`src/rtl/tdm_demux_4ch_pkg.sv`:
```
`default_nettype none
// =============================================================================
// Module      : tdm_demux_4ch_pkg
// Description : Shared types and constants for the 4-channel TDM demultiplexer.
// Revision    : 1.0 - initial release
// =============================================================================
package tdm_demux_4ch_pkg;

    typedef enum logic {
        HUNT = 1'b0,
        LOCK = 1'b1
    } state_t;

    localparam int         c_DEFAULT_WIDTH = 8;
    localparam logic [2:0] c_MISS_LIMIT    = 3'd4;

endpackage
`default_nettype wire

```
`src/rtl/slot_counter.sv`:
```
`default_nettype none
// =============================================================================
// Module      : slot_counter
// Description : 2-bit enable-qualified loadable modulo-4 counter, async reset.
// Revision    : 1.0 - initial release
// =============================================================================
module slot_counter (
    input  logic       clk,
    input  logic       rst,
    input  logic       en,
    input  logic       load,
    input  logic [1:0] load_val,
    output logic [1:0] count
);

    logic [1:0] r_count;

    // Load wins over increment so a re-alignment always lands on the new slot.
    always_ff @(posedge clk or posedge rst) begin
        if (rst) begin
            r_count <= 2'd0;
        end else if (load) begin
            r_count <= load_val;
        end else if (en) begin
            r_count <= r_count + 2'd1;
        end
    end

    assign count = r_count;

endmodule
`default_nettype wire

```
`src/rtl/tdm_demux_4ch.sv`:
```
`default_nettype none
// =============================================================================
// Module      : tdm_demux_4ch
// Description : Frame-synchronised 4-channel TDM demultiplexer with lock FSM.
// Revision    : 1.0 - initial release
// =============================================================================
module tdm_demux_4ch
    import tdm_demux_4ch_pkg::*;
#(
    parameter int WIDTH = c_DEFAULT_WIDTH,
    parameter int NCH   = 4
) (
    input  logic             clk,
    input  logic             rst,
    input  logic [WIDTH-1:0] din,
    input  logic             din_valid,
    input  logic             frame_sync,
    output logic [WIDTH-1:0] ch0,
    output logic [WIDTH-1:0] ch1,
    output logic [WIDTH-1:0] ch2,
    output logic [WIDTH-1:0] ch3,
    output logic [3:0]       ch_stb,
    output logic             frame_valid,
    output logic             locked,
    output logic             sync_err
);

    state_t           r_state;
    state_t           w_state_nxt;
    logic [WIDTH-1:0] r_ch     [NCH];
    logic [WIDTH-1:0] w_ch_nxt [NCH];
    logic [3:0]       r_stb;
    logic [3:0]       w_stb_nxt;
    logic             r_frame_valid;
    logic             w_frame_valid_nxt;
    logic             r_sync_err;
    logic             w_sync_err_nxt;
    logic [2:0]       r_miss;
    logic [2:0]       w_miss_nxt;
    logic [2:0]       r_loaded;      // slots 0..2 loaded in the current frame
    logic [2:0]       w_loaded_nxt;
    logic [1:0]       w_slot;
    logic             w_slot_en;
    logic             w_slot_load;
    logic [2:0]       w_miss_inc;

    slot_counter u_slot_counter (
        .clk      (clk),
        .rst      (rst),
        .en       (w_slot_en),
        .load     (w_slot_load),
        .load_val (2'd1),
        .count    (w_slot)
    );

    assign w_miss_inc = r_miss + 3'd1;

    always_ff @(posedge clk or posedge rst) begin
        if (rst) begin
            r_state <= HUNT;
        end else begin
            r_state <= w_state_nxt;
        end
    end

    always_comb begin
        w_state_nxt       = r_state;
        w_ch_nxt          = r_ch;
        w_stb_nxt         = 4'b0000;
        w_frame_valid_nxt = 1'b0;
        w_sync_err_nxt    = 1'b0;
        w_miss_nxt        = r_miss;
        w_loaded_nxt      = r_loaded;
        w_slot_en         = 1'b0;
        w_slot_load       = 1'b0;

        if (din_valid) begin
            case (r_state)
                HUNT: begin
                    if (frame_sync) begin
                        w_ch_nxt[0]  = din;
                        w_stb_nxt    = 4'b0001;
                        w_slot_load  = 1'b1;
                        w_miss_nxt   = 3'd0;
                        w_loaded_nxt = 3'b001;
                        w_state_nxt  = LOCK;
                    end
                end
                LOCK: begin
                    if (frame_sync) begin
                        // Sync anywhere re-aligns to slot 0; off-slot is an error.
                        w_ch_nxt[0]    = din;
                        w_stb_nxt      = 4'b0001;
                        w_slot_load    = 1'b1;
                        w_miss_nxt     = 3'd0;
                        w_loaded_nxt   = 3'b001;
                        w_sync_err_nxt = (w_slot != 2'd0);
                    end else begin
                        w_ch_nxt[w_slot] = din;
                        w_stb_nxt        = 4'b0001 << w_slot;
                        w_slot_en        = 1'b1;
                        if (w_slot == 2'd0) begin
                            w_loaded_nxt = 3'b001;
                            if (w_miss_inc == c_MISS_LIMIT) begin
                                w_miss_nxt  = 3'd0;
                                w_state_nxt = HUNT;
                            end else begin
                                w_miss_nxt = w_miss_inc;
                            end
                        end else if (w_slot == 2'd3) begin
                            w_frame_valid_nxt = (r_loaded == 3'b111);
                            w_loaded_nxt      = 3'b000;
                        end else begin
                            w_loaded_nxt = r_loaded | (3'b001 << w_slot);
                        end
                    end
                end
                default: w_state_nxt = HUNT;
            endcase
        end
    end

    always_ff @(posedge clk or posedge rst) begin
        if (rst) begin
            for (int k = 0; k < NCH; k++) begin
                r_ch[k] <= '0;
            end
            r_stb         <= 4'b0000;
            r_frame_valid <= 1'b0;
            r_sync_err    <= 1'b0;
            r_miss        <= 3'd0;
            r_loaded      <= 3'b000;
        end else begin
            r_ch          <= w_ch_nxt;
            r_stb         <= w_stb_nxt;
            r_frame_valid <= w_frame_valid_nxt;
            r_sync_err    <= w_sync_err_nxt;
            r_miss        <= w_miss_nxt;
            r_loaded      <= w_loaded_nxt;
        end
    end

    assign ch0         = r_ch[0];
    assign ch1         = r_ch[1];
    assign ch2         = r_ch[2];
    assign ch3         = r_ch[3];
    assign ch_stb      = r_stb;
    assign frame_valid = r_frame_valid;
    assign sync_err    = r_sync_err;
    assign locked      = (r_state == LOCK);

endmodule
`default_nettype wire

```
`config.mk`:
```
export PLATFORM = asap7
export DESIGN_NAME = tdm_demux_4ch
export DESIGN_NICKNAME = d
export VERILOG_FILES = /design/src/rtl/tdm_demux_4ch_pkg.sv /design/src/rtl/slot_counter.sv /design/src/rtl/tdm_demux_4ch.sv
export SDC_FILE = /design/constraint.sdc
export NUM_CORES = 1
export LEC_CHECK = 0
export BUFFER_PORTS_ARGS = -buffer_cell BUFx2_ASAP7_75t_R
export CORE_UTILIZATION = 54
export CORNER = TC
export DETAILED_ROUTE_END_ITERATION = 10
export GPL_TIMING_DRIVEN = 0
export PLACE_DENSITY = 0.9
export SLEW_MARGIN = 25
export SYNTH_ARGS = -nofsm -noshare
export SYNTH_HDL_FRONTEND = slang
export SYNTH_HIERARCHICAL = 1
export SYNTH_MINIMUM_KEEP_SIZE = 0
export SYNTH_SLANG_ARGS = --single-unit
export TNS_END_PERCENT = 10
```
`constraint.sdc`:
```
# times in ps, capacitances in fF
create_clock -name clk -period 390 [get_ports clk]
set_clock_uncertainty 15 [all_clocks]
set_input_delay 19.5 -clock clk [delete_from_list [all_inputs] [get_ports clk]]
set_output_delay 19.5 -clock clk [all_outputs]
set_load 1 [all_outputs]
```
Word-level counts from Yosys, hierarchy flattened. Index checks and enable logic that the tools add are counted.

Reduce and logical (&&, ||, !) cells: 7. Muxes and demuxes: 39. $mul: 0. Eq/ne operators: 5. Bitwise logic cells: 4. Add/sub/neg operators: 2. Div/mod/pow operators: 0. Shifts and indexed selects: 2. $lt $le $gt $ge: 2.

Operators with widths (number): $bwmux 32 (1); $mux 3 (8); $mux 8 (3); $mux 1 (17); $demux 8 s2 (1); $pmux 8 s2 (1); $pmux 3 s2 (2); $mux 4 (2); $pmux 4 s2 (1); $eq 3x3->1 const B (2); $reduce_and 3->1 (2); $mux 2 (2); $reduce_bool 2->1 (2); $shl 1x2->4 const A (1); $add 3x1->3 const B (1); $ge 3x3->1 const B (1); $lt 3x1->1 const B (1); $ne 3x2->1 const B (1); $not 2->3 (1); $or 3x3->3 (1); $shl 1x2->3 const A (1); $add 2x1->2 const B (1); $eq 2x2->1 const B (1); $logic_not 2->1 (1); other kinds (5) (6).

RAM bits: 0. Output and inout bits: 39. Bits in read-only memories: 0. Bits in latches: 0. Bits in registers: 47. Memories: 0.

Longest topological paths before layout. Gate-level depths: netlist (run 1).

Depth after elaboration: 8. Depth in mapped cells: 6. Depth with buffers taken out: 5.

Cells and area by module. The synthesis (run 1) kept the hierarchy.

By module, submodules not included: tdm_demux_4ch (area an instance 29.393 µm², sequential area each 17.059 µm², cells an instance 201, instances 1); slot_counter (area an instance 1.852 µm², sequential area each 0.758 µm², cells an instance 15, instances 1).

Worst setup path after synthesis (run 1). Ideal clock, no wire load.

Path kind: flip-flop to flip-flop. Start point: register u_slot_counter.r_count[0] (netlist: u_slot_counter/count[0]). End point: register r_frame_valid (netlist: frame_valid). Stages on the path, launching flop included: 7. Clock period less this slack: 261.9 ps. Library setup time: 18.7 ps. Path slack: 128.1 ps. Path buffers: 1. Data arrival time: 228.3 ps. Required time: 356.3 ps. Cells stage by stage: DFFASRHQNx1 > INVx2 > INVx2 > OR5x1 > BUFx3 > OR4x1 > INVx2.

Longest elaborated chain between the ends: 6. Elaborated cells on any way between the ends: 7. Those cells by class: 1 x eq/ne; 5 x mux; 1 x reduce/logical.

Ends and longest elaborated chain: start, declared (RTL line slot_counter.sv:16) `logic [1:0] r_count;`; start signal, assigned (RTL line slot_counter.sv:23) `r_count <= load_val;`; start signal, assigned (RTL line slot_counter.sv:25) `r_count <= r_count + 2'd1;`; $eq 2x2->1 (RTL line tdm_demux_4ch.sv:110) `end else if (w_slot == 2'd3) begin`; $mux 1 (RTL line tdm_demux_4ch.sv:110); $mux 1 * (RTL line tdm_demux_4ch.sv:102) `if (w_slot == 2'd0) begin`; $mux 1 * (RTL line tdm_demux_4ch.sv:90) `if (frame_sync) begin`; $mux 1 * (RTL line tdm_demux_4ch.sv:78) `case (r_state)`; $mux 1 * (RTL line tdm_demux_4ch.sv:77) `if (din_valid) begin`; via w_frame_valid_nxt (RTL line tdm_demux_4ch.sv:35) `logic w_frame_valid_nxt;`; end signal, assigned (RTL line tdm_demux_4ch.sv:136) `r_frame_valid <= w_frame_valid_nxt;`; end, declared (RTL line tdm_demux_4ch.sv:34) `logic r_frame_valid;`.

Mark *: on every way through the listed nets, which the timed path passes. The rest lies on a longest branch. A chain may end at the register's enable or synchronous reset.

Worst setup path in the final report (run 1). Ends and elaborated chain as after synthesis.

==> results.yml, run 1 <==
run_status:
  outcome: "complete, no violations"
setup_path:
  end_kind: "flip-flop"
  worstSetupPathType: "flip-flop to flip-flop"
  cp_common_cell: "INVx2"
  max_stage_delay_ps: 80
  critPathLaunchType: "flip-flop"
  reg2reg_from: "u_slot_counter/count[0]"
  reg2reg_depth: 6
  reg2reg_to: "frame_valid"
  worstPathCellList: "INVx2, INVx2, OR5x1, BUFx3, OR4x1, INVx2"
  arrival_ps: 306
  path_delay_family: "simple AND/OR/NAND/NOR gates"
  cp_max_fo: 10
  cp_slowest_cell: "DFFASRHQNx1"
  path_buf_inv: 4
  required_ps: 417
  r2r_slack_ps: 112
finish:
  final_common_cell: "BUFx2"
  final_nets: 356
  mostFrequentLayoutCells: "BUFx2, TIEHIx1, INVx1, DFFASRHQNx1, OA21x2"
  n_antenna_cell: 0
  final_cell_area_um2: 41.1
  utilization_pct: 74.6
  layout-drive-gt1-share_pct: 49.7
  nFillCells: 293
  layout.cells.non_filler: 398
  area_growth_pct: 31.5
sta:
  slew_viol_final: 0
  hold_viol: 0
  whs_ps: 2.28
  rsz0062_at_grt: "false"
  fmax_mhz: 3600
  finalSetupViolCount: 0
  post-route-period-util_pct: 71.3
  period_needed_ps: 278
  setup_tns_ps: 0
  setup_ws_ps: 112
  worst_slew_pin_slew_ps: 67.4
  relSlewSlack_pct: 78.9
global_routing:
  grt_pass1_wl_um: 957
  grt_start_max_net_pins: 22
  grtUsageTotal_pct: 8.33
  grt_pass1_vias: 2110
  overflow: 0
power:
  ir_worst_vdd_mv: 2.35
  report.power.total_mw: 0.455
  leakage_nw: 29.2
  power_density_nw_per_um2: 11100
synth:
  synth_cell_types: 25
  ys_seq_elements: 47
  yosysSeqAreaShare_pct: 57.0
  syn_area_um2: 31.2
  yosysWarnings: 33
  syn_inst: 216
  syn_area_per_cell_um2: 0.145
hold_path:
  min_from: "din[2]"
  hold_end: "ch0[2]"
  hold_depth: 4
  hold_class: "input pin to flip-flop"
detailed_routing:
  wl_m3_um: 309
  antenna_left: 0
  routed_via_density: 5.57
  dr.pass1.iters: 2
  drt-m2-wl_um: 194
  drtIter0Drc: 46
  m4_length_um: 68
  via_count: 2218
  routed_wl_um: 590
  drc_errors: 0
  routedWlPerCell_um: 1.48
clocking:
  clk_pin_slew_ps: 40
  htreeDepth: 2
  cts_tree: "done"
  ctsResizeCount: 0
  cts_buffers: 5
  root_buffer: "BUFx2"
  clock_sinks: 47
  max-clock-path-buffers: 2
  clock_latency_ps: 54
floorplanning:
  die-area_um2: 92.3
  fp.dieH_um: 9.61
  io_pins: 51
  row_count: 27
  die_w_um: 9.61
  core_area_um2: 55.1
  initial_core_util_pct: 56.7
placed_design:
  place_area_um2: 38.9
  dpl.hpwl_um: 447
  io_buffers: 50
  dpl_worst_slack_ps: 116
  dp_cells: 368
  place_congestion: 0.541
flow_run:
  drv_cap: 0
[worst register-to-register path: cells and delay by family (launching register included)]
kind                   cells  stage delay [ps]
buffers and inverters      4               80
and+or+nand+nor            2               91
DFF                        1               80
[per-layer routing]
layer	part of all wire, %	global-route usage, %	vias up
M1	-	-	867
M2	33	17.4	1186
M3	52	17.9	137
M4	12	3.24	28
M5	2.7	2.00	0
M6	0	0	0
M7	0	0	-
[registers in the layout (all words and copies together), names as in the netlist, 2 cells and up]
signal                count
r_loaded                  3
ch2                       8
ch1                       8
r_miss                    3
ch0                       8
ch3                       8
ch_stb                    4
u_slot_counter/count      2
[worst max-delay path by stage]
stage | startpoint | endpoint | slack (ps) | cells past startpoint
after floorplan | u_slot_counter/count[0] | frame_valid | 128 | 6
after CTS | u_slot_counter/count[0] | frame_valid | 111 | 6
final | u_slot_counter/count[0] | frame_valid | 112 | 6
after detailed placement | u_slot_counter/count[0] | frame_valid | 116 | 6
after global placement | u_slot_counter/count[0] | frame_valid | 119 | 6
after global routing | u_slot_counter/count[0] | frame_valid | 105 | 6
[where the power goes]
part           switching (mW)  leakage (nW)  internal [mW]  total (mW)
registers              0.0179          8.47          0.197       0.215
logic                  0.0832          20.2         0.0986       0.182
clock network          0.0423         0.486         0.0168      0.0591
total                   0.143          29.2          0.312       0.455
[logic make-up (layout without fill, tap and decap cells)]
group,count (synthesis),count (layout),synth area share [%]
buffers and inverters,65,147,10.8
AOI/OAI and AO/OA,51,51,16.8
and+or+nand+nor,49,49,14.3
DFF,47,47,57.0
other,3,49,0.420
xor gates and xnor gates,1,1,0.560
[synthesized netlist by cell type]
cell type	count	area [µm²]
AND5x1	2	0.233
DFFASRHQNx1	47	17.8
BUFx3	4	0.350
OR2x2	32	2.80
NOR2x1	3	0.262
BUFx6f	1	0.146
AND2x2	2	0.175
OR5x1	3	0.350
AO21x1	10	0.875
TIEHIx1	2	0.0875
INVx5	1	0.102
AOI21x1	3	0.350
INVx2	8	0.467
OA211x2	3	0.350
AND4x1	2	0.204
OR4x1	1	0.102
AOI211x1	1	0.175
AND3x1	2	0.175
INVx1	48	2.10
XNOR2x1	1	0.175
TIELOx1	1	0.0437
INVx3	3	0.219
OA21x2	33	3.37
OR3x1	2	0.175
AO33x2	1	0.146
[cell type report]
cell class / count / area, µm² / share of cell area, %
sequential: 47 / 17.8 / 43.4
multi-input combinational: 101 / 9.91 / 24.1
timing repair buffer: 75 / 5.73 / 13.9
inverter: 60 / 2.90 / 7.06
tie: 49 / 2.14 / 5.22
tap: 54 / 1.57 / 3.83
buffer: 5 / 0.496 / 1.21
clock buffer: 6 / 0.437 / 1.06
clock inverter: 1 / 0.0729 / 0.177
[timing repair]
item                      CTS  global route
hold endpoints to repair   64            20
hold buffers               16             7
setup buffers               0             0
(Power assumes the default switching activity.)
==> run 2, diff against run 1 <==
==> constraint.sdc (replaced) <==
# times in ps, capacitances in fF
create_clock -name clk -period 280 [get_ports clk]
set_clock_uncertainty 15 [all_clocks]
set_input_delay 14 -clock clk [delete_from_list [all_inputs] [get_ports clk]]
set_output_delay 14 -clock clk [all_outputs]
set_load 1 [all_outputs]
==> run 2 against run 1 <==
Compared with the run above:
- critical path depth unchanged
- non-clock buffer count up 2
- combinational power up 41%
- final cell count up 0.50%
- via count about the same
- critical path type unchanged
- largest power group unchanged
==> results.yml, run 2 (synthesis results as in run 1) <==
run_status:
  outcome: "complete, no violations"
floorplanning:
  core_area_um2: 55.1
  row_count: 27
  die-area_um2: 92.3
  initial_core_util_pct: 56.7
  fp.dieH_um: 9.61
  io_pins: 51
  die_w_um: 9.61
finish:
  n_antenna_cell: 0
  layout-drive-gt1-share_pct: 50.0
  seqCellArea_um2: 17.8
  final_common_cell: "BUFx2"
  nFillCells: 295
  multiInputGateArea_um2: 9.91
  mostFrequentLayoutCells: "BUFx2, TIEHIx1, INVx1, DFFASRHQNx1, OA21x2"
  final_nets: 358
  area_growth_pct: 32.0
global_routing:
  grtUsageTotal_pct: 8.63
  grt_pass1_vias: 2169
  overflow: 0
  grt_pass1_wl_um: 986
  grt_start_max_net_pins: 22
setup_path:
  cp_max_fo: 10
  end_kind: "flip-flop"
  required_ps: 307
  worstSetupPathType: "flip-flop to flip-flop"
  critPathLaunchType: "flip-flop"
  arrival_ps: 294
clocking:
  max-clock-path-buffers: 2
  root_buffer: "BUFx2"
  cts_tree: "done"
  clk_pin_slew_ps: 39
  cts_buffers: 5
  htreeDepth: 2
  ctsResizeCount: 0
  clock_latency_ps: 54
  clock_sinks: 47
sta:
  worst_slew_pin_slew_ps: 67.0
  fmax_mhz: 3760
  finalSetupViolCount: 0
  relSlewSlack_pct: 79.1
  rsz0062_at_grt: "false"
  post-route-period-util_pct: 95.1
  slew_viol_final: 0
  hold_viol: 0
  setup_tns_ps: 0
  period_needed_ps: 266
detailed_routing:
  top_layer: "M5"
  m4_length_um: 72
  wl_m3_um: 318
  routed_wl_um: 598
  routedWlPerCell_um: 1.50
  drtIter0Drc: 58
  routed_via_density: 5.55
  drt-m2-wl_um: 190
  antenna_left: 0
  via_count: 2219
  drc_errors: 0
  dr.pass1.iters: 4
placed_design:
  dpl.hpwl_um: 447
  place_congestion: 0.541
  io_buffers: 50
flow_run:
  drv_cap: 0
hold_path:
  hold_class: "input pin to asynchronous set/reset pin"
power:
  ir_worst_vdd_mv: 3.55
  leakage_nw: 29.4
  report.power.total_mw: 0.637
  power_density_nw_per_um2: 15400
run 2: cell types whose count changed in the layout (fill, tap and decap cells not counted), sizes merged:
cell,delta
BUF,+2
run 2: path summary, 6_finish.rpt:
check                                         from                       to  slack (ps)  cells past startpoint
min in group clk                         din_valid  u_slot_counter/count[1]           3                      4
setup / recovery           u_slot_counter/count[0]              frame_valid          14                      6
setup reg to reg           u_slot_counter/count[0]              frame_valid          14                      6
hold / removal                                 rst                r_miss[0]           3                      5
max in group asynchronous                      rst                   ch0[4]         158                      7
hold reg to reg                          r_miss[2]                r_miss[2]          41                      1
run 2: worst max-delay path: stages (launching register included):
cell         delay, ps
DFFASRHQNx1         72
INVx2               26
INVx2               13
OR5x1               48
BUFx3               28
OR4x1               43
INVx2                9
run 2: per-layer routing:
layer  up-vias  track usage (%)
M7           -                0
M1         870                -
M5           0             2.00
M2        1173             17.4
M6           0                0
M4          29             3.38
M3         147             19.1
run 2: layout make-up:
cell class | instances | share of cell area [%]
inverter | 60 | 7.03
clock buffer | 6 | 1.06
sequential | 47 | 43.2
buffer | 5 | 1.20
multi-input combinational | 101 | 24.0
timing repair buffer | 77 | 14.3
clock inverter | 1 | 0.177
tap | 54 | 3.82
tie | 49 | 5.20
run 2: metrics by stage:
step | util, % | hold WS [ps] | instance area (µm²) | setup WS [ps] | instances
after floorplan | - | -17.0 | 33.3 | 18.1 | 262
after global placement | 69.8 | 1.68 | 38.5 | 9.32 | 366
after detailed placement | 70.6 | 3.25 | 38.9 | 5.60 | 368
after CTS | 74.7 | 0.977 | 41.2 | 1.05 | 399
after global routing | 74.8 | 0.133 | 41.2 | 7.74 | 400
final | 74.8 | 2.56 | 41.2 | 13.7 | 400
run 2: power breakdown:
part | internal [mW] | leakage [nW] | total (mW) | switching (mW)
logic | 0.139 | 20.4 | 0.256 | 0.117
clock network | 0.0233 | 0.486 | 0.0823 | 0.0589
registers | 0.274 | 8.47 | 0.298 | 0.0244
total | 0.436 | 29.4 | 0.637 | 0.201
run 2: timing repair:
item | CTS | global route
setup buffers | 0 | 1
endpoints found under the setup margin | 0 | 11
hold buffers | 24 | 0
hold endpoints to repair | 66 | 0
==> run 3, diff against run 2 <==
--- a/config.mk
+++ b/config.mk
@@ -11,6 +11,8 @@
 export DETAILED_ROUTE_END_ITERATION = 10
 export GPL_TIMING_DRIVEN = 0
 export PLACE_DENSITY = 0.9
+export REMOVE_ABC_BUFFERS = 1
+export SETUP_SLACK_MARGIN = 50.0
 export SLEW_MARGIN = 25
 export SYNTH_ARGS = -nofsm -noshare
 export SYNTH_HDL_FRONTEND = slang
==> run 3 against run 2 <==
Compared with the run above:
- utilization up 0.85 points
- design area rose by 1.1%
- largest power group unchanged
- final cell count increased by 0.25%
- clock-buffer cell count up 1
- fmax grew 1.1%
- sequential power is essentially flat
- flip-flop and latch count unchanged
==> results.yml, run 3 (synthesis results as in run 1) <==
run_status:
  outcome: "complete, no violations"
floorplanning:
  io_pins: 51
  fp.dieH_um: 9.61
  initial_core_util_pct: 56.7
  die_w_um: 9.61
  core_area_um2: 55.1
  row_count: 27
  die-area_um2: 92.3
detailed_routing:
  dr.pass1.iters: 3
  drc_errors: 0
  m4_length_um: 73
  routedWlPerCell_um: 1.61
  drt-m2-wl_um: 204
  wl_m3_um: 345
  antenna_left: 0
  via_count: 2342
  routed_via_density: 5.84
  routed_wl_um: 644
  drtIter0Drc: 48
setup_path:
  arrival_ps: 302
  max_stage_delay_ps: 74
  cp_max_fo: 6
  cp_common_cell: "INVx2"
  worstPathCellList: "INVx2, INVx2, OR5x2, BUFx6f, OR2x2, OA21x2"
  reg2reg_depth: 6
  cp_slowest_cell: "DFFASRHQNx1"
  end_kind: "flip-flop"
  r2r_slack_ps: 17
  worstSetupPathType: "flip-flop to flip-flop"
  path_delay_family: "simple AND/OR/NAND/NOR gates"
  critPathLaunchType: "flip-flop"
  path_buf_inv: 3
  required_ps: 318
  reg2reg_from: "u_slot_counter/count[0]"
  reg2reg_to: "ch3[2]"
placed_design:
  dpl_worst_slack_ps: -3.41
  dpl.hpwl_um: 439
  place_congestion: 0.507
  io_buffers: 50
  place_area_um2: 38.3
clocking:
  clk_pin_slew_ps: 40
  clock_latency_ps: 55
  cts_buffers: 5
  clock_sinks: 47
  root_buffer: "BUFx2"
  max-clock-path-buffers: 2
  cts_tree: "done"
  htreeDepth: 2
finish:
  final_cell_area_um2: 41.7
  final_common_cell: "BUFx2"
  utilization_pct: 75.7
  mostFrequentLayoutCells: "BUFx2, TIEHIx1, INVx1, DFFASRHQNx1, OA21x2"
  area_growth_pct: 33.5
  layout-drive-gt1-share_pct: 51.6
  nFillCells: 265
  n_antenna_cell: 0
  final_nets: 358
flow_run:
  drv_cap: 0
sta:
  period_needed_ps: 263
  hold_viol: 0
  whs_ps: 1.84
  fmax_mhz: 3800
  relSlewSlack_pct: 69.0
  rsz0062_at_grt: "true"
  finalSetupViolCount: 0
  slew_viol_final: 0
  post-route-period-util_pct: 94.1
  setup_ws_ps: 16.6
  worst_slew_pin_slew_ps: 99.2
global_routing:
  grt_start_max_net_pins: 26
  grtUsageTotal_pct: 8.92
  overflow: 0
  grt_pass1_vias: 2206
  grt_pass1_wl_mm: 1.03
power:
  power_density_nw_per_um2: 16000
  leakage_nw: 30.1
  ir_worst_vdd_mv: 4.06
  report.power.total_mw: 0.667
hold_path:
  hold_class: "input pin to asynchronous set/reset pin"
## run 3: how the worst max path moves through the flow
stage,startpoint,end,slack (ps),cells after the start
final,u_slot_counter/count[0],ch3[2],17,6
after global routing,u_slot_counter/count[0],ch3[2],15,6
after CTS,u_slot_counter/count[0],ch3[5],22,6
after detailed placement,u_slot_counter/count[0],ch3[5],-3,5
after global placement,u_slot_counter/count[0],ch3[4],1,5
after floorplan,u_slot_counter/count[0],frame_valid,13,5
## run 3: layout make-up
class | instances | area, µm² | share of cell area, %
Clock buffer | 7 | 0.714 | 1.71
Clock inverter | 1 | 0.0875 | 0.210
Inverter | 60 | 2.90 | 6.96
Multi-Input combinational cell | 101 | 10.1 | 24.2
Sequential cell | 47 | 17.8 | 42.7
Tap cell | 54 | 1.57 | 3.77
Tie cell | 49 | 2.14 | 5.14
Timing Repair Buffer | 82 | 6.39 | 15.3
## run 3: what timing repair did
item | CTS | global route
gates resized for setup | 6 | 0
hold buffers | 24 | 0
pin swaps | 5 | 4
setup buffers | 6 | 1
gates cloned | 0 | 0
endpoints found under the setup margin | 46 | 44
hold endpoints to repair | 65 | 0
## run 3: metal layers
layer	track usage, %	up-vias	part of all wire [%]
M7	0	-	0
M6	0	0	0
M5	2.53	0	3.3
M4	2.37	27	11
M3	20.0	162	54
M2	18.3	1282	32
M1	-	871	-
## run 3: report_power, final
group | total, mW | switching [mW] | internal [mW]
Clock | 0.107 | 0.0630 | 0.0440
Sequential | 0.300 | 0.0258 | 0.274
Combinational | 0.260 | 0.120 | 0.141
Total | 0.667 | 0.209 | 0.458
## run 3: per-stage QoR
stage | instances | TNS (ps)
detailed placement | 362 | -24.7
floorplan | 257 | 0
CTS | 400 | 0
finish | 401 | 0
global placement | 361 | 0
global route | 401 | 0
## run 3: worst register-to-register path, stage delays in order (launching register included)
cell and delay (ps):
DFFASRHQNx1 74, INVx2 21, INVx2 12, OR5x2 70, BUFx6f 27, OR2x2 24, OA21x2 18
